`config.mk`:
```
export PLATFORM = asap7
export DESIGN_NAME = light_sequencer
export DESIGN_NICKNAME = d
export VERILOG_FILES = /design/src/rtl/light_pkg.sv /design/src/rtl/reload_handshake.sv /design/src/rtl/light_sequencer.sv
export SDC_FILE = /design/constraint.sdc
export NUM_CORES = 1
export LEC_CHECK = 0
export ABC_CLOCK_PERIOD_IN_PS = 375
export BUFFER_PORTS_ARGS = -buffer_cell BUFx2_ASAP7_75t_R
export CAP_MARGIN = 5
export CORE_MARGIN = 1.5
export CORE_UTILIZATION = 41
export CORNER = BC
export CTS_CLUSTER_DIAMETER = 50
export CTS_CLUSTER_SIZE = 40
export DETAILED_ROUTE_END_ITERATION = 8
export PLACE_DENSITY = 0.7
export SETUP_SLACK_MARGIN = 20.0
export SLEW_MARGIN = 5
export SYNTH_ARGS = -nofsm -noshare
export SYNTH_HDL_FRONTEND = slang
export SYNTH_SLANG_ARGS = --single-unit
```
`constraint.sdc`:
```
# times in ps, capacitances in fF
create_clock -name clk -period 375 [get_ports clk]
set_input_delay 18.75 -clock clk [delete_from_list [all_inputs] [get_ports clk]]
set_output_delay 18.75 -clock clk [all_outputs]
set_load 1 [all_outputs]
```
`src/rtl/light_pkg.sv`:
```
// Shared phase/sub-state types, lamp encodings and phase-ring helpers
// for the intersection light sequencer.
package light_pkg;

  localparam int SECS_W = 8;

  localparam logic [2:0] LAMP_R = 3'b100;
  localparam logic [2:0] LAMP_Y = 3'b010;
  localparam logic [2:0] LAMP_G = 3'b001;

  typedef enum logic [2:0] {
    INIT,
    NS_GREEN,
    NS_YELLOW,
    RED1,
    EW_GREEN,
    EW_YELLOW,
    RED2,
    FAULT
  } phase_t;

  typedef enum logic {
    SUB_LOAD,
    SUB_RUN
  } sub_t;

  function automatic phase_t next_phase(input phase_t p);
    phase_t n;
    n = FAULT;
    case (p)
      INIT:      n = NS_GREEN;
      NS_GREEN:  n = NS_YELLOW;
      NS_YELLOW: n = RED1;
      RED1:      n = EW_GREEN;
      EW_GREEN:  n = EW_YELLOW;
      EW_YELLOW: n = RED2;
      RED2:      n = NS_GREEN;
      default:   n = FAULT;
    endcase
    return n;
  endfunction

  function automatic logic is_red(input phase_t p);
    return (p == RED1) || (p == RED2);
  endfunction

  // {ns_lamp, ew_lamp}; INIT and FAULT fall through to all-red.
  function automatic logic [5:0] lamps_of(input phase_t p);
    logic [5:0] l;
    l = {LAMP_R, LAMP_R};
    case (p)
      NS_GREEN:  l = {LAMP_G, LAMP_R};
      NS_YELLOW: l = {LAMP_Y, LAMP_R};
      EW_GREEN:  l = {LAMP_R, LAMP_G};
      EW_YELLOW: l = {LAMP_R, LAMP_Y};
      default:   l = {LAMP_R, LAMP_R};
    endcase
    return l;
  endfunction

endpackage

```
`src/rtl/reload_handshake.sv`:
```
// Timer reload handshake: holds load_n low with the reload value until the
// timer echoes it back, or flags a timeout after ARM_TIMEOUT cycles.
module reload_handshake
  import light_pkg::*;
#(
  parameter int ARM_TIMEOUT = 1023
) (
  input  logic              clk,
  input  logic              rst,
  input  logic              start,
  input  logic [SECS_W-1:0] start_secs,
  input  logic [SECS_W-1:0] secs_in,
  output logic              load_n,
  output logic [SECS_W-1:0] load_secs,
  output logic              done,
  output logic              timeout
);

  localparam int CNT_W = $clog2(ARM_TIMEOUT + 1);
  localparam logic [CNT_W-1:0] LAST = CNT_W'(ARM_TIMEOUT - 1);

  logic [CNT_W-1:0] cnt;
  logic             echo;

  assign echo    = (secs_in == load_secs);
  assign done    = !load_n && echo;
  // An echo on the final allowed cycle still counts as success.
  assign timeout = !load_n && !echo && (cnt == LAST);

  always_ff @(posedge clk) begin
    if (rst) begin
      load_n    <= 1'b1;
      load_secs <= '0;
      cnt       <= '0;
    end else if (start) begin
      load_n    <= 1'b0;
      load_secs <= start_secs;
      cnt       <= '0;
    end else if (done || timeout) begin
      load_n <= 1'b1;
      cnt    <= '0;
    end else if (!load_n) begin
      cnt <= cnt + CNT_W'(1);
    end
  end

endmodule

```
`src/rtl/light_sequencer.sv`:
```
// Two-road intersection phase controller driving a seconds-countdown timer.
// Optional pedestrian early-cut and walk output: define LIGHT_SEQ_PED_EN.
//
// state     | meaning
// INIT      | one cycle after reset, then NS_GREEN load
// NS_GREEN  | north-south green, east-west red
// NS_YELLOW | north-south yellow, east-west red
// RED1      | all-red clearance before east-west green
// EW_GREEN  | east-west green, north-south red
// EW_YELLOW | east-west yellow, north-south red
// RED2      | all-red clearance before north-south green
// FAULT     | timer never echoed a reload; all red until reset
// Ring phases split into SUB_LOAD (handshake) and SUB_RUN (counting down).
module light_sequencer
  import light_pkg::*;
#(
  parameter int NS_GREEN_S  = 30,
  parameter int EW_GREEN_S  = 20,
  parameter int YELLOW_S    = 3,
  parameter int ALLRED_S    = 1,
  parameter int MIN_GREEN_S = 5,
  parameter int ARM_TIMEOUT = 1023
) (
  input  logic              clk,
  input  logic              rst,
  input  logic [SECS_W-1:0] secs_in,
  input  logic              ped_req,
  output logic              load_n,
  output logic [SECS_W-1:0] load_secs,
  output logic [2:0]        ns_lamp,
  output logic [2:0]        ew_lamp,
  output logic              walk,
  output logic              fault
);

  if (NS_GREEN_S < 1 || NS_GREEN_S > 255 || EW_GREEN_S < 1 || EW_GREEN_S > 255 ||
      YELLOW_S < 1 || YELLOW_S > 255 || ALLRED_S < 1 || ALLRED_S > 255 ||
      MIN_GREEN_S < 0 || MIN_GREEN_S > 255 || ARM_TIMEOUT < 1) begin : g_bad_param
    $error("light_sequencer: durations must be 1..255 and ARM_TIMEOUT >= 1");
  end

  localparam logic [SECS_W-1:0] NS_G = SECS_W'(NS_GREEN_S);
  localparam logic [SECS_W-1:0] EW_G = SECS_W'(EW_GREEN_S);
  localparam logic [SECS_W-1:0] YEL  = SECS_W'(YELLOW_S);
  localparam logic [SECS_W-1:0] ARED = SECS_W'(ALLRED_S);

  phase_t            phase_q, phase_d;
  sub_t              sub_q, sub_d;
  logic [5:0]        lamps_q;
  logic              fault_q;
  logic              start;
  logic [SECS_W-1:0] start_secs;
  logic              hs_done, hs_timeout;
  logic              cut;

  reload_handshake #(.ARM_TIMEOUT(ARM_TIMEOUT)) u_reload (
    .clk        (clk),
    .rst        (rst),
    .start      (start),
    .start_secs (start_secs),
    .secs_in    (secs_in),
    .load_n     (load_n),
    .load_secs  (load_secs),
    .done       (hs_done),
    .timeout    (hs_timeout)
  );

  always_comb begin
    phase_d = phase_q;
    sub_d   = sub_q;
    start   = 1'b0;
    case (phase_q)
      INIT: begin
        phase_d = NS_GREEN;
        sub_d   = SUB_LOAD;
        start   = 1'b1;
      end
      FAULT: phase_d = FAULT;
      default: begin
        if (sub_q == SUB_LOAD) begin
          if (hs_done) sub_d = SUB_RUN;
          else if (hs_timeout) phase_d = FAULT;
        end else if (cut || secs_in == '0) begin
          phase_d = next_phase(phase_q);
          sub_d   = SUB_LOAD;
          start   = 1'b1;
        end
      end
    endcase
  end

  always_comb begin
    start_secs = '0;
    case (phase_d)
      NS_GREEN:             start_secs = NS_G;
      EW_GREEN:             start_secs = EW_G;
      NS_YELLOW, EW_YELLOW: start_secs = YEL;
      RED1, RED2:           start_secs = ARED;
      default:              start_secs = '0;
    endcase
  end

  always_ff @(posedge clk) begin
    if (rst) begin
      phase_q <= INIT;
      sub_q   <= SUB_LOAD;
      lamps_q <= {LAMP_R, LAMP_R};
      fault_q <= 1'b0;
    end else begin
      phase_q <= phase_d;
      sub_q   <= sub_d;
      lamps_q <= lamps_of(phase_d);
      fault_q <= (phase_d == FAULT);
    end
  end

  assign ns_lamp = lamps_q[5:3];
  assign ew_lamp = lamps_q[2:0];
  assign fault   = fault_q;

`ifdef LIGHT_SEQ_PED_EN
  localparam logic [SECS_W-1:0] MIN_G = SECS_W'(MIN_GREEN_S);

  logic ped_latch, ped_eff, walk_q;

  // A request arriving this cycle acts as if already latched.
  assign ped_eff = ped_latch | ped_req;
  assign cut     = ped_eff && (phase_q == NS_GREEN || phase_q == EW_GREEN) && (secs_in > MIN_G);

  always_ff @(posedge clk) begin
    if (rst) begin
      ped_latch <= 1'b0;
      walk_q    <= 1'b0;
    end else begin
      if (ped_req) ped_latch <= 1'b1;
      else if (is_red(phase_q) && phase_d != phase_q) ped_latch <= 1'b0;

      if (is_red(phase_d) && phase_d != phase_q) walk_q <= ped_eff;
      else if (!is_red(phase_d)) walk_q <= 1'b0;
    end
  end

  assign walk = walk_q;
`else
  logic unused_ped;
  assign unused_ped = ped_req;
  assign cut        = 1'b0;
  assign walk       = 1'b0;
`endif

endmodule

```
### After elaboration in Yosys (flattened, before gate mapping)

Cells that the tools add are included.

* flip-flop bits (word level): 30
* bits in latches: 0
* RAM bits: 0
* ROM bits: 0
* input port bits: 11
* output and inout bits: 17
* logic and storage cells: 53
* memories: 0

* add/sub/neg operators: 1
* $mul: 0
* div/mod/pow operators: 0
* magnitude comparators: 0
* eq/ne operators: 16
* shift operators: 0
* mux-type cells: 17
* bitwise logic cells: 0
* reductions and logical operators: 12

Operators with widths (number)
* equality test 3 bit, second input constant: 8
* one-hot mux 6 bit (4 select lines): 1
* one-hot mux 5 bit (4 select lines): 1
* one-hot mux 3 bit (6 select lines): 1
* equality test 3 x 2 -> 1 bit, second input constant: 4
* 2-to-1 mux 3 bit: 4
* adder 10 x 1 -> 10 bit, second input constant: 1
* equality test 10 bit, second input constant: 1
* equality test 8 bit: 1
* zero test 8 bit: 1
* 2-to-1 mux 1 bit: 7
* equality test 3 x 1 -> 1 bit, second input constant: 2
* one-hot mux 3 bit (2 select lines): 1
* one-hot mux 1 bit (2 select lines): 2
* OR reduction 2 bit: 2
* logical AND 1 bit: 3
* zero test 3 bit: 1
* OR reduction 3 bit: 1
* zero test 1 bit: 2
* nonzero test 2 bit: 1
* logical OR 1 bit: 1

### Logic depth before layout (Yosys ltp)

Gate-level depths: netlist of the first run.

* depth after elaboration: 11
* depth in mapped cells: 8
* depth with buffers taken out: 6

### Cells and area by module

A second synthesis of the first run with hierarchy kept.

* cells, all modules: 206
* area, all modules: 25.923 um^2

Modules (own cells, without submodules)
* reload_handshake: instances 1, cells each 101, area an instance 14.011 um^2, seq. area each 5.540 um^2
* light_sequencer: instances 1, cells each 105, area an instance 11.912 um^2, seq. area each 3.208 um^2

### Worst setup path before layout of the first run

OpenSTA, ideal clock, no wires.

* path kind: input port to flip-flop
* start: in secs_in[0]
* end: reg u_reload.cnt[3]
* library setup time: 10.1 ps
* arrival time: 202.4 ps
* required time: 364.9 ps
* setup slack: 162.5 ps
* stages on the path: 8
* buffers on the path: 2
* path through: OR5x2 OR3x1 BUFx6f AO21x2 AND2x4 OA211x2 BUFx6f OA211x2

* word-level cells in the longest chain between the ends: 6
* elaborated cells on any way between the ends: 11
* classes of those cells: 1 x eq/ne; 3 x mux; 7 x reduce/logical

Ends and longest elaborated chain
* start: declaration: RTL line light_sequencer.sv:26 `input logic [SECS_W-1:0] secs_in,`
* branches (longest 5 deep; another with zero test 8 bit)
* OR reduction 3 bit (no source line) *
* end signal: assignment: RTL line reload_handshake.sv:43 `cnt <= cnt + CNT_W'(1);`
* end: declaration: RTL line reload_handshake.sv:22 `logic [CNT_W-1:0] cnt;`

Mark *: on every way between the ends.
A chain may end at the register's enable or synchronous reset.

### Worst setup path in the final report of the first run

* start: reg u_reload.load_n
* end: reg u_reload.cnt[9]

* word-level cells in the longest chain between the ends: 5
* elaborated cells on any way between the ends: 6
* classes of those cells: 6 x reduce/logical

Ends and longest elaborated chain
* start: declaration: RTL line reload_handshake.sv:13 `output logic load_n,`
* start signal: assignment: RTL line reload_handshake.sv:32 `load_n <= 1'b1;`
* start signal: assignment: RTL line reload_handshake.sv:36 `load_n <= 1'b0;`
* start signal: assignment: RTL line reload_handshake.sv:40 `load_n <= 1'b1;`
* zero test 1 bit: RTL line reload_handshake.sv:26, reload_handshake.sv:28
* logical AND 1 bit (2 in series): RTL line reload_handshake.sv:28 `assign timeout = !load_n && !echo && (cnt == LAST);`
* logical OR 1 bit: RTL line reload_handshake.sv:39 `end else if (done || timeout) begin`
* OR reduction 3 bit (no source line)

Several ways; a longest one is shown, not always the timed one.

==> summary.txt, run 1 <==
Run status
  – Status: finished, final reports clean

Worst setup path
  – Critical path fanouts, max: 7
  – Crit path kind: reg -> reg
  – Crit path launch type: flop
  – Crit path DAT: 249 ps
  – CP Capture Type: flop
  – Req. time, crit path: 408 ps

Final layout
  – Utilization after layout: 48.3%
  – Final non-filler cell total: 247
  – Multi-input gate area in the final layout: 12.6 sq um
  – Share of cells above drive strength 1: 35.4%
  – Ant. Diodes: 0
  – Area growth, synth to finish: 11.5%
  – Register cell area after layout: 7.58 sq um
  – FILL cells: 269
  – Nets: 207

STA
  – Slew headroom: 78.3%
  – FMAX: 4610 MHz
  – Final setup TNS: 0 ps
  – Slew @ Worst Pin: 69.3 ps
  – Setup violation total in the final timing report: 0
  – Final WS setup: 158 ps
  – Tcrit/Tclk final: 57.9%
  – Max Slew Vio Count: 0
  – Final Hold Viols: 0
  – Post-layout minimum cycle time: 217 ps
  – RSZ-0062 raised after global routing: false
  – Clock skew: 3.28 ps

Yosys
  – Syn avg cell area: 0.126 sq um
  – Yosys reg bits: 26
  – Most used DFF post-synth: DFFHQNx1
  – Synth Cell Area: 22.2 sq um
  – Cell variety after synth: 37
  – Top-count cell post-synth: DFFHQNx1
  – List of most frequent post-synthesis cells: DFFHQNx1 (26), INVx1 (20), NAND2x1 (18), AND3x1 (13), OR3x1 (10)
  – Async S/R FF share, synth: 0%
  – Ranking of synthesized cells by area: DFFHQNx1 (34%), NAND2x1 (7.1%), AND3x1 (5.1%), INVx1 (3.9%), OR3x1 (3.9%)
  – Yosys warning total: 1
  – Sequential area share after synthesis: 34.2%
  – Post-synth top area cell: DFFHQNx1
  – Top cell type's share of synthesized area: 34.2%
  – Syn Inst Count: 176

Power
  – Sw Pwr: 51.4 uW
  – Cell-internal power: 141 uW
  – Power Density: 7790 mW/mm^2
  – Clock power share: 25.7%
  – Switch share: 26.7%
  – Logic pwr share: 16.9%
  – Sequential share of power: 57.5%
  – Worst vdd rail ir drop: 1.57 mV
  – Pleak: 15.0 nW

Detailed routing
  – Vias: 1500
  – Wire length on M4: 22 um
  – DR pass1 iterations: 2
  – Routed Antenna Nets: 0
  – Top routing layer used: M5
  – Via density: 6.07
  – Number of DRC markers in iteration 0: 25
  – Final wirelength: 351 um
  – DRT M2 WL: 148 um
  – Wire per inst: 1.42 um
  – DRC violations left: 0
  – M3 WL post-DR: 159 um

Clock tree
  – Num CTS Buffers: 3
  – Cts hold-fix bufs: 1
  – Clock Tree Buf Depth: 2
  – Setup bufs post-CTS: 0
  – CTS resizes: 0
  – Root Driver: BUFx2
  – CTS sink count: 26
  – H-Tree Depth: 1
  – CTS tree: built
  – Worst-Skew Late Latency: 37 ps
  – Clock transition at path regs: 32 ps

Placement
  – Post-placement setup slack: 137 ps
  – Placed Cells: 242
  – GPL Wtd Cong: 0.478
  – Post-DP HPWL: 279 um
  – Port Buffers: 22

Floorplan
  – Core footprint: 51.2 sq um
  – Die span in x: 10.4 um
  – Die Ht: 10.4 um
  – I/O Pins: 28
  – Die area: 107 sq um
  – Initial Util: 43.3%
  – Row count: 26

Global routing
  – Grt ovf: 0
  – Largest net degree at the start of global routing: 15
  – Vias in the first global route: 1302
  – Overall Global Routing Usage: 3.94%
  – First-pass GRT wire length: 575 um

Job
  – Max cap viols: 0

Worst hold path
  – Worst min-delay path class: in -> reg
==> area by class of cell <==
type	instances	area share, %
Clock buffer	4	1.36
Inverter	20	3.54
Multi-Input combinational cell	118	50.8
Sequential cell	26	30.7
Tap cell	52	6.13
Tie cell	4	0.708
Timing Repair Buffer	23	6.78
==> worst max-delay path: stages, from the launching register on <==
cell and delay [ps]:
DFFHQNx1 54, INVx1 25, OR4x1 38, OR2x2 24
OR4x1 31, XOR2x2 26, AND2x2 14
==> flip-flops by register name, summed over array words and instances, names as in the netlist <==
| register | cells |
|---|---|
| sub_q | 1 |
| u_reload.cnt | 10 |
| phase_q | 3 |
| lamps_q | 6 |
| fault | 1 |
| u_reload.load_secs | 4 |
| u_reload.load_n | 1 |
==> per-layer routing <==
layer,up-vias,global-route usage (%)
M1,630,-
M2,783,9.14
M3,68,7.02
M4,19,0.924
M5,0,2.22
M6,0,0
M7,-,0
==> worst paths after layout <==
kind	startpoint	to	slack (ps)	cells after the start
min reg2reg	u_reload.load_secs[2]	u_reload.load_secs[2]	46	2
max reg2reg	u_reload.load_n	u_reload.cnt[9]	158	6
min	rst	lamps_q[4]	6	3
max	u_reload.load_n	u_reload.cnt[9]	158	6
==> power groups by stage <==
stage / clock network (mW) / registers [mW] / logic, mW
after floorplan: 0 / 0.113 / 0.0280
after global placement: 0 / 0.115 / 0.0324
after detailed placement: 0 / 0.115 / 0.0324
after CTS: 0.0505 / 0.111 / 0.0326
after global routing: 0.0524 / 0.111 / 0.0342
final: 0.0495 / 0.111 / 0.0325
==> layout by cell type, fill, tap and decap left out, types with 2 or more instances in the layout <==
master	instances
BUFx2	26
DFFHQNx1	26
INVx1	20
NAND2x1	18
AND3x1	13
OR3x1	10
AO21x1	9
AND2x2	7
OAI21x1	6
OR4x1	5
OA21x2	5
NOR2x1	5
OR3x2	4
XOR2x2	4
OA211x2	4
TIELOx1	4
XNOR2x2	3
OR2x2	3
OR4x2	3
NAND3x1	2
OR2x4	2
OA31x2	2
==> per-stage QoR <==
stage / cell area [sq um] / power, mW / hold slack [ps]
after floorplan: 22.3 / 0.141 / 34.1
after global placement: 24.3 / 0.147 / 37.5
after detailed placement: 24.3 / 0.147 / 37.4
after CTS: 24.7 / 0.194 / 5.21
after global routing: 24.7 / 0.198 / 5.70
final: 24.7 / 0.193 / 5.76
==> kinds of logic after synthesis <==
| group | Yosys count | share of synthesized area [%] |
|---|---|---|
| AO/OA/AOI/OAI | 33 | 17.8 |
| flip-flops | 26 | 34.2 |
| other | 1 | 0.197 |
| buffers and inverters | 31 | 8.94 |
| AND/OR/NAND/NOR | 78 | 33.9 |
| XOR/XNOR | 7 | 5.06 |
(Power assumes the default switching activity.)
==> inputs of run 2 (changes only) <==
--- a/config.mk
+++ b/config.mk
@@ -5,7 +5,7 @@
 export SDC_FILE = /design/constraint.sdc
 export NUM_CORES = 1
 export LEC_CHECK = 0
-export ABC_CLOCK_PERIOD_IN_PS = 375
+export ABC_CLOCK_PERIOD_IN_PS = 190
 export BUFFER_PORTS_ARGS = -buffer_cell BUFx2_ASAP7_75t_R
 export CAP_MARGIN = 5
 export CORE_MARGIN = 1.5
@@ -14,7 +14,7 @@
 export CTS_CLUSTER_DIAMETER = 50
 export CTS_CLUSTER_SIZE = 40
 export DETAILED_ROUTE_END_ITERATION = 8
-export PLACE_DENSITY = 0.7
+export PLACE_DENSITY = 0.72
 export SETUP_SLACK_MARGIN = 20.0
 export SLEW_MARGIN = 5
 export SYNTH_ARGS = -nofsm -noshare
==> constraint.sdc (replaced) <==
# times in ps, capacitances in fF
create_clock -name clk -period 190 [get_ports clk]
set_input_delay 9.5 -clock clk [delete_from_list [all_inputs] [get_ports clk]]
set_output_delay 9.5 -clock clk [all_outputs]
set_load 1 [all_outputs]
==> run 2 against run 1 <==
  * Critical path type unchanged
  * Non-clock buffer count increased by 53
  * Count of clock-buffer cells in the layout unchanged
  * Largest cell class unchanged
  * Sequential share of layout area decreased by 5.4 points
  * Highest routed layer unchanged
  * Fmax increased by 15%
  * Power increased by 110%
  * Routed wire length increased by 21%
==> summary.txt, run 2 (synthesis gave the netlist of run 1 again) <==
Run status
  – Status: finished, final reports clean

Power
  – Sw Pwr: 108 uW (+110%)
  – Tot Pwr: 408 uW (+110%)
  – Logic pwr share: 23.2% (+6.3 points)
  – Pleak: 21.7 nW (+44%)
  – Cell-internal power: 299 uW (+110%)
  – Power Density: 13500 mW/mm^2 (+74%)
  – Switch share: 26.5% (-0.14 points)
  – Sequential share of power: 52.9% (-4.6 points)
  – Worst vdd rail ir drop: 4.48 mV (+180%)
  – Clock power share: 23.9% (-1.8 points)

Floorplan
  – Row count: 26 (unchanged)
  – Initial Util: 43.3% (unchanged)
  – Core footprint: 51.2 sq um (unchanged)
  – Die area: 107 sq um (unchanged)
  – I/O Pins: 28 (unchanged)
  – Die Ht: 10.4 um (unchanged)
  – Die span in x: 10.4 um (unchanged)

STA
  – Slew headroom: 85.2% (+6.8 points)
  – Final WS setup: 1.34 ps (-157 ps)
  – Max Slew Vio Count: 0 (unchanged)
  – Final Hold Viols: 0 (unchanged)
  – Final setup TNS: 0 ps (unchanged)
  – RSZ-0062 raised after global routing: true
  – FMAX: 5300 MHz (+15%)
  – Slew @ Worst Pin: 47.5 ps (-21.8 ps)
  – Post-layout minimum cycle time: 189 ps (-28.3 ps)
  – Tcrit/Tclk final: 99.3% (+41 points)
  – Clock skew: 3.38 ps (+0.102 ps)
  – WHS: 2.59 ps (-3.17 ps)
  – Setup violation total in the final timing report: 0 (unchanged)

Worst setup path
  – CP Capture Type: flop
  – Worst r2r path cells: 7 (+1)
  – Crit path DAT: 218 ps (-31 ps)
  – RR Endpoint: u_reload.cnt[7]
  – Kind of cell adding the most delay to the critical path: simple AND/OR/NAND/NOR gates
  – Critical path fanouts, max: 5 (-2)
  – Req. time, crit path: 220 ps (-188 ps)
  – Peak per-stage delay on the critical path: 55 ps (about the same)
  – Critical R2R Launch: phase_q[1]
  – CP bufs+invs: 2 (+1)
  – Crit path launch type: flop
  – FF-to-FF setup slack: 1 ps (-157 ps)
  – Slowest-stage cell, CP: DFFHQNx2
  – Critical path cell sequence: OR3x2 > INVx2 > AO21x2 > AND2x4 > OA211x2 > BUFx6f > AND3x1
  – Crit path kind: reg -> reg

Final layout
  – Post-route design area: 30.1 sq um (+22%)
  – Utilization after layout: 58.8% (+10 points)
  – Area growth, synth to finish: 35.7%
  – FILL cells: 285 (+5.9%)
  – Share of cells above drive strength 1: 53.2% (+18 points)
  – Most frequent cells in the layout: BUFx3 (47), BUFx2 (27), DFFHQNx1 (24), INVx1 (17), NAND2x1 (16)
  – Most common cell after layout, fill and taps aside: BUFx3
  – Biggest register: u_reload.cnt
  – Ant. Diodes: 0 (unchanged)
  – Register cell area after layout: 7.61 sq um (+0.38%)
  – Largest register FFs: 10 (unchanged)
  – Multi-input gate area in the final layout: 12.9 sq um (+3.0%)
  – Largest regs: u_reload.cnt x10, lamps_q x6, u_reload.load_secs x4
  – Final non-filler cell total: 300 (+21%)
  – Nets: 260 (+26%)

Clock tree
  – CTS tree: built
  – Num CTS Buffers: 3 (unchanged)
  – Clock transition at path regs: 32 ps (about the same)
  – Clock Tree Buf Depth: 2 (unchanged)
  – Root Driver: BUFx2
  – H-Tree Depth: 1 (unchanged)
  – Worst-Skew Late Latency: 37 ps (about the same)
  – CTS sink count: 26 (unchanged)

Placement
  – GPL Wtd Cong: 0.532 (+11%)
  – Port Buffers: 22 (unchanged)
  – Post-DP HPWL: 337 um (+21%)
  – Placed Cells: 282 (+17%)
  – DP Area: 28.2 sq um (+16%)
  – Post-placement setup slack: -7.96 ps (-145 ps)

Job
  – Max cap viols: 0 (unchanged)

Global routing
  – Largest net degree at the start of global routing: 15 (unchanged)
  – Vias in the first global route: 1660 (+27%)
  – First-pass GRT wire length: 697 um (+21%)
  – Overall Global Routing Usage: 4.75% (+0.81 points)
  – Grt ovf: 0 (unchanged)

Worst hold path
  – WHS Path Cells: 3 (unchanged)
  – Worst Hold Path EP: u_reload.load_n
  – Hold_sp: rst
  – Worst min-delay path class: in -> reg

Detailed routing
  – Routed Antenna Nets: 0 (unchanged)
  – Via density: 5.74 (-5.4%)
  – Wire per inst: 1.41 um (-0.54%)
  – Vias: 1723 (+15%)
  – Number of DRC markers in iteration 0: 21 (-16%)
  – DR pass1 iterations: 3 (+1)
  – DRC violations left: 0 (unchanged)
  – Final wirelength: 424 um (+21%)
==> run 2: worst register-to-register path, stage delays in order, from the launching register on <==
cell and delay, ps:
DFFHQNx2 55, OR3x2 33, INVx2 8, AO21x2 14, AND2x4 14, OA211x2 24
BUFx6f 15, AND3x1 18
==> run 2: cell type report <==
type / instances / share of cell area [%]
multi-input combinational: 118 / 43.0
sequential: 26 / 25.3
timing repair buffer: 76 / 21.9
tap: 52 / 5.04
inverter: 20 / 3.05
clock buffer: 4 / 1.11
tie: 4 / 0.581
==> run 2: how the worst max path moves through the flow <==
stage	from	end	slack (ps)	depth (start not counted)
detailed placement	secs_in[0]	lamps_q[3]	-8	8
global placement	secs_in[0]	u_reload.load_secs[3]	-6	8
finish	phase_q[1]	u_reload.cnt[7]	1	7
floorplan	u_reload.cnt[2]	u_reload.cnt[9]	-14	6
CTS	u_reload.cnt[3]	u_reload.cnt[9]	2	6
global route	u_reload.cnt[3]	u_reload.cnt[9]	-3	6
==> run 2: timing repair <==
item / in CTS / in global routing
resized for setup: 10 / 1
hold buffers: 2 / 0
setup buffers: 7 / 4
hold endpoints to repair: 4 / 0
gates cloned: 1 / 0
pin swaps: 19 / 11
endpoints found under the setup margin: 23 / 25
==> run 2: power groups by stage <==
stage                     sequential (mW)  clock, mW  combinational [mW]
after floorplan                     0.224          0              0.0561
after global placement              0.223          0              0.0841
after global routing                0.216      0.103              0.0989
final                               0.215     0.0975              0.0947
after CTS                           0.215     0.0972              0.0924
after detailed placement            0.223          0              0.0845
==> run 2: layer usage <==
metal | vias to the layer above | wire length (um) | share of wire, % | global-route usage [%]
M7 | - | 0 | 0 | 0
M6 | 0 | 0 | 0 | 0
M5 | 0 | 14 | 3.3 | 1.03
M4 | 16 | 28 | 6.6 | 1.66
M3 | 81 | 222 | 52 | 10.3
M2 | 890 | 157 | 37 | 9.81
M1 | 736 | - | - | -
==> inputs of run 3 (changes only) <==
--- a/config.mk
+++ b/config.mk
@@ -9,12 +9,12 @@
 export BUFFER_PORTS_ARGS = -buffer_cell BUFx2_ASAP7_75t_R
 export CAP_MARGIN = 5
 export CORE_MARGIN = 1.5
-export CORE_UTILIZATION = 41
+export CORE_UTILIZATION = 51
 export CORNER = BC
 export CTS_CLUSTER_DIAMETER = 50
 export CTS_CLUSTER_SIZE = 40
 export DETAILED_ROUTE_END_ITERATION = 8
-export PLACE_DENSITY = 0.72
+export PLACE_DENSITY = 0.84
 export SETUP_SLACK_MARGIN = 20.0
 export SLEW_MARGIN = 5
 export SYNTH_ARGS = -nofsm -noshare
==> run 3 against run 2 <==
  * The run now ends with negative setup slack unresolved
  * Combinational power shrank 6.4%
  * Critical endpoint is now fault
  * Sequential power is essentially flat
  * Highest routed layer unchanged
  * Register-to-register slack lost 7 ps
==> summary.txt, run 3 (synthesis gave the netlist of run 1 again) <==
Floorplan
  – Core footprint: 40.6 sq um (-21%)
  – I/O Pins: 28 (unchanged)
  – Die area: 92.0 sq um (-14%)
  – Initial Util: 54.7% (+11 points)
  – Die span in x: 9.59 um (-7.3%)
  – Row count: 23 (-12%)
  – Die Ht: 9.59 um (-7.3%)

Final layout
  – Final non-filler cell total: 289 (-3.7%)
  – Largest regs: u_reload.cnt x10, lamps_q x6, u_reload.load_secs x4
  – Largest register FFs: 10 (unchanged)
  – Area growth, synth to finish: 34.4%
  – FILL cells: 192 (-33%)
  – Utilization after layout: 73.4% (+15 points)
  – Most frequent cells in the layout: BUFx3 (41), BUFx2 (27), DFFHQNx1 (23), INVx1 (17), NAND2x1 (17)
  – Most common cell after layout, fill and taps aside: BUFx3
  – Ant. Diodes: 0 (unchanged)
  – Share of cells above drive strength 1: 52.7% (-0.55 points)
  – Biggest register: u_reload.cnt
  – Nets: 255 (-1.9%)

Worst setup path
  – Critical path fanouts, max: 4 (-1)
  – FF-to-FF setup slack: -5 ps (-7 ps)
  – Kind of cell adding the most delay to the critical path: simple AND/OR/NAND/NOR gates
  – Critical path cell sequence: OR3x1 > OR5x1 > NOR3x1 > AO21x2 > AND3x4 > AND4x1
  – CP bufs+invs: 0 (-2)
  – Crit path launch type: flop
  – Crit path DAT: 223 ps (+5 ps)
  – CP Capture Type: flop
  – RR Endpoint: fault
  – Crit path kind: reg -> reg
  – Critical R2R Launch: u_reload.cnt[6]
  – Req. time, crit path: 218 ps (about the same)
  – Worst r2r path cells: 6 (-1)
  – Slowest-stage cell, CP: DFFHQNx2
  – Peak per-stage delay on the critical path: 51 ps (-4 ps)

Placement
  – Post-DP HPWL: 361 um (+7.1%)
  – GPL Wtd Cong: 0.486 (-8.7%)
  – Port Buffers: 22 (unchanged)
  – Placed Cells: 271 (-3.9%)

Clock tree
  – Num CTS Buffers: 3 (unchanged)
  – Clock Tree Buf Depth: 2 (unchanged)
  – H-Tree Depth: 1 (unchanged)
  – Root Driver: BUFx2
  – CTS tree: built
  – CTS sink count: 26 (unchanged)
  – Worst-Skew Late Latency: 37 ps (about the same)
  – Clock transition at path regs: 31 ps (about the same)

Global routing
  – Grt ovf: 0 (unchanged)
  – First-pass GRT wire length: 718 um (+3.0%)
  – Largest net degree at the start of global routing: 15 (unchanged)
  – Overall Global Routing Usage: 6.02% (+1.3 points)
  – Vias in the first global route: 1752 (+5.5%)

Detailed routing
  – Wire length on M4: 25 um (-11%)
  – Final wirelength: 455 um (+7.3%)
  – Wire per inst: 1.57 um (+11%)
  – Number of DRC markers in iteration 0: 13 (-38%)
  – DR pass1 iterations: 3 (unchanged)
  – Via density: 6.09 (+6.0%)
  – M3 WL post-DR: 255 um (+15%)
  – DRT M2 WL: 152 um (-3.2%)
  – Routed Antenna Nets: 0 (unchanged)
  – Vias: 1760 (+2.1%)
  – DRC violations left: 0 (unchanged)

Worst hold path
  – Hold_sp: rst
  – Worst min-delay path class: in -> reg
  – Worst Hold Path EP: u_reload.load_n
  – WHS Path Cells: 3 (unchanged)

STA
  – Setup violation total in the final timing report: 3 (+3)
  – Tcrit/Tclk final: 103% (+3.4 points)
  – Slew @ Worst Pin: 46.6 ps (-0.876 ps)
  – Final Hold Viols: 0 (unchanged)
  – Slew headroom: 85.4% (+0.27 points)
  – Final WS setup: -5.17 ps (-6.52 ps)
  – FMAX: 5120 MHz (-3.3%)
  – Post-layout minimum cycle time: 195 ps (+6.52 ps)
  – RSZ-0062 raised after global routing: true
  – WHS: 3.54 ps (+0.957 ps)
  – Clock skew: 3.65 ps (+0.266 ps)
  – Max Slew Vio Count: 0 (unchanged)

Power
  – Logic pwr share: 22.2% (-1.0 points)
  – Switch share: 26.4% (-0.19 points)
  – Sw Pwr: 105 uW (-2.8%)
  – Sequential share of power: 54.1% (+1.2 points)
  – Tot Pwr: 399 uW (-2.1%)
  – Cell-internal power: 294 uW (-1.9%)
  – Power Density: 13400 mW/mm^2 (-1.2%)
  – Worst vdd rail ir drop: 4.28 mV (-4.5%)
  – Clock power share: 23.7% (-0.2 points)
  – Pleak: 22.1 nW (+2.1%)

Run status
  – Status: finished, violations left
  – Failing checks: negative setup slack

Job
  – Max cap viols: 0 (unchanged)
## run 3: power by group through the flow
stage               sequential [mW]  combinational (mW)  clock (mW)
floorplan                     0.224              0.0561           0
global route                  0.216              0.0919       0.103
detailed placement            0.223              0.0817           0
global placement              0.223              0.0805           0
finish                        0.216              0.0886      0.0945
CTS                           0.216              0.0862      0.0968
## run 3: through the flow
stage	worst slack [ps]	cell area [sq um]	setup TNS (ps)
after floorplan	-13.8	22.6	-29.7
after global placement	-7.39	27.6	-63.8
after detailed placement	-10.1	27.6	-100
after global routing	-8.48	29.8	-51.1
final	-5.17	29.8	-10.6
after CTS	-1.94	29.1	-11.5
## run 3: what timing repair did
action / 4_1_cts / 5_1_grt
gates cloned: 0 / 1
resized for setup: 8 / 6
endpoints found under the hold margin: 4 / 0
hold buffers: 2 / 0
setup buffers: 7 / 4
pin swaps: 4 / 18
endpoints found under the setup margin: 24 / 26
## run 3: worst max path at each step
stage | start | endpoint | slack (ps) | cells after the start
final | u_reload.cnt[6] | fault | -5 | 6
after global routing | u_reload.cnt[6] | fault | -8 | 6
after CTS | phase_q[2] | u_reload.cnt[8] | -2 | 7
after detailed placement | secs_in[4] | lamps_q[3] | -10 | 8
after global placement | secs_in[4] | u_reload.load_secs[3] | -7 | 8
after floorplan | u_reload.cnt[2] | u_reload.cnt[9] | -14 | 6
## run 3: area by class of cell
type | instances | area (sq um) | share of cell area (%)
clock buffer | 4 | 0.335 | 1.13
inverter | 20 | 0.919 | 3.08
multi-input combinational | 118 | 13.2 | 44.3
sequential | 26 | 7.63 | 25.6
tap | 46 | 1.34 | 4.50
tie | 4 | 0.175 | 0.587
timing repair buffer | 71 | 6.21 | 20.8
## run 3: worst min-delay path, delay by kind of cell
| kind | cells | cell delay (ps) |
|---|---|---|
| buffers and inverters | 2 | 28 |
| AOI/OAI and AO/OA | 1 | 15 |
## run 3: layer usage
layer  global-route usage [%]  share of wire [%]  up-vias
M1                          -                  -      725
M2                       10.4                 33      923
M7                          0                  0        -
M6                          0                  0        0
M3                       14.7                 56       84
M5                       1.69                4.6        0
M4                       1.99                5.5       28
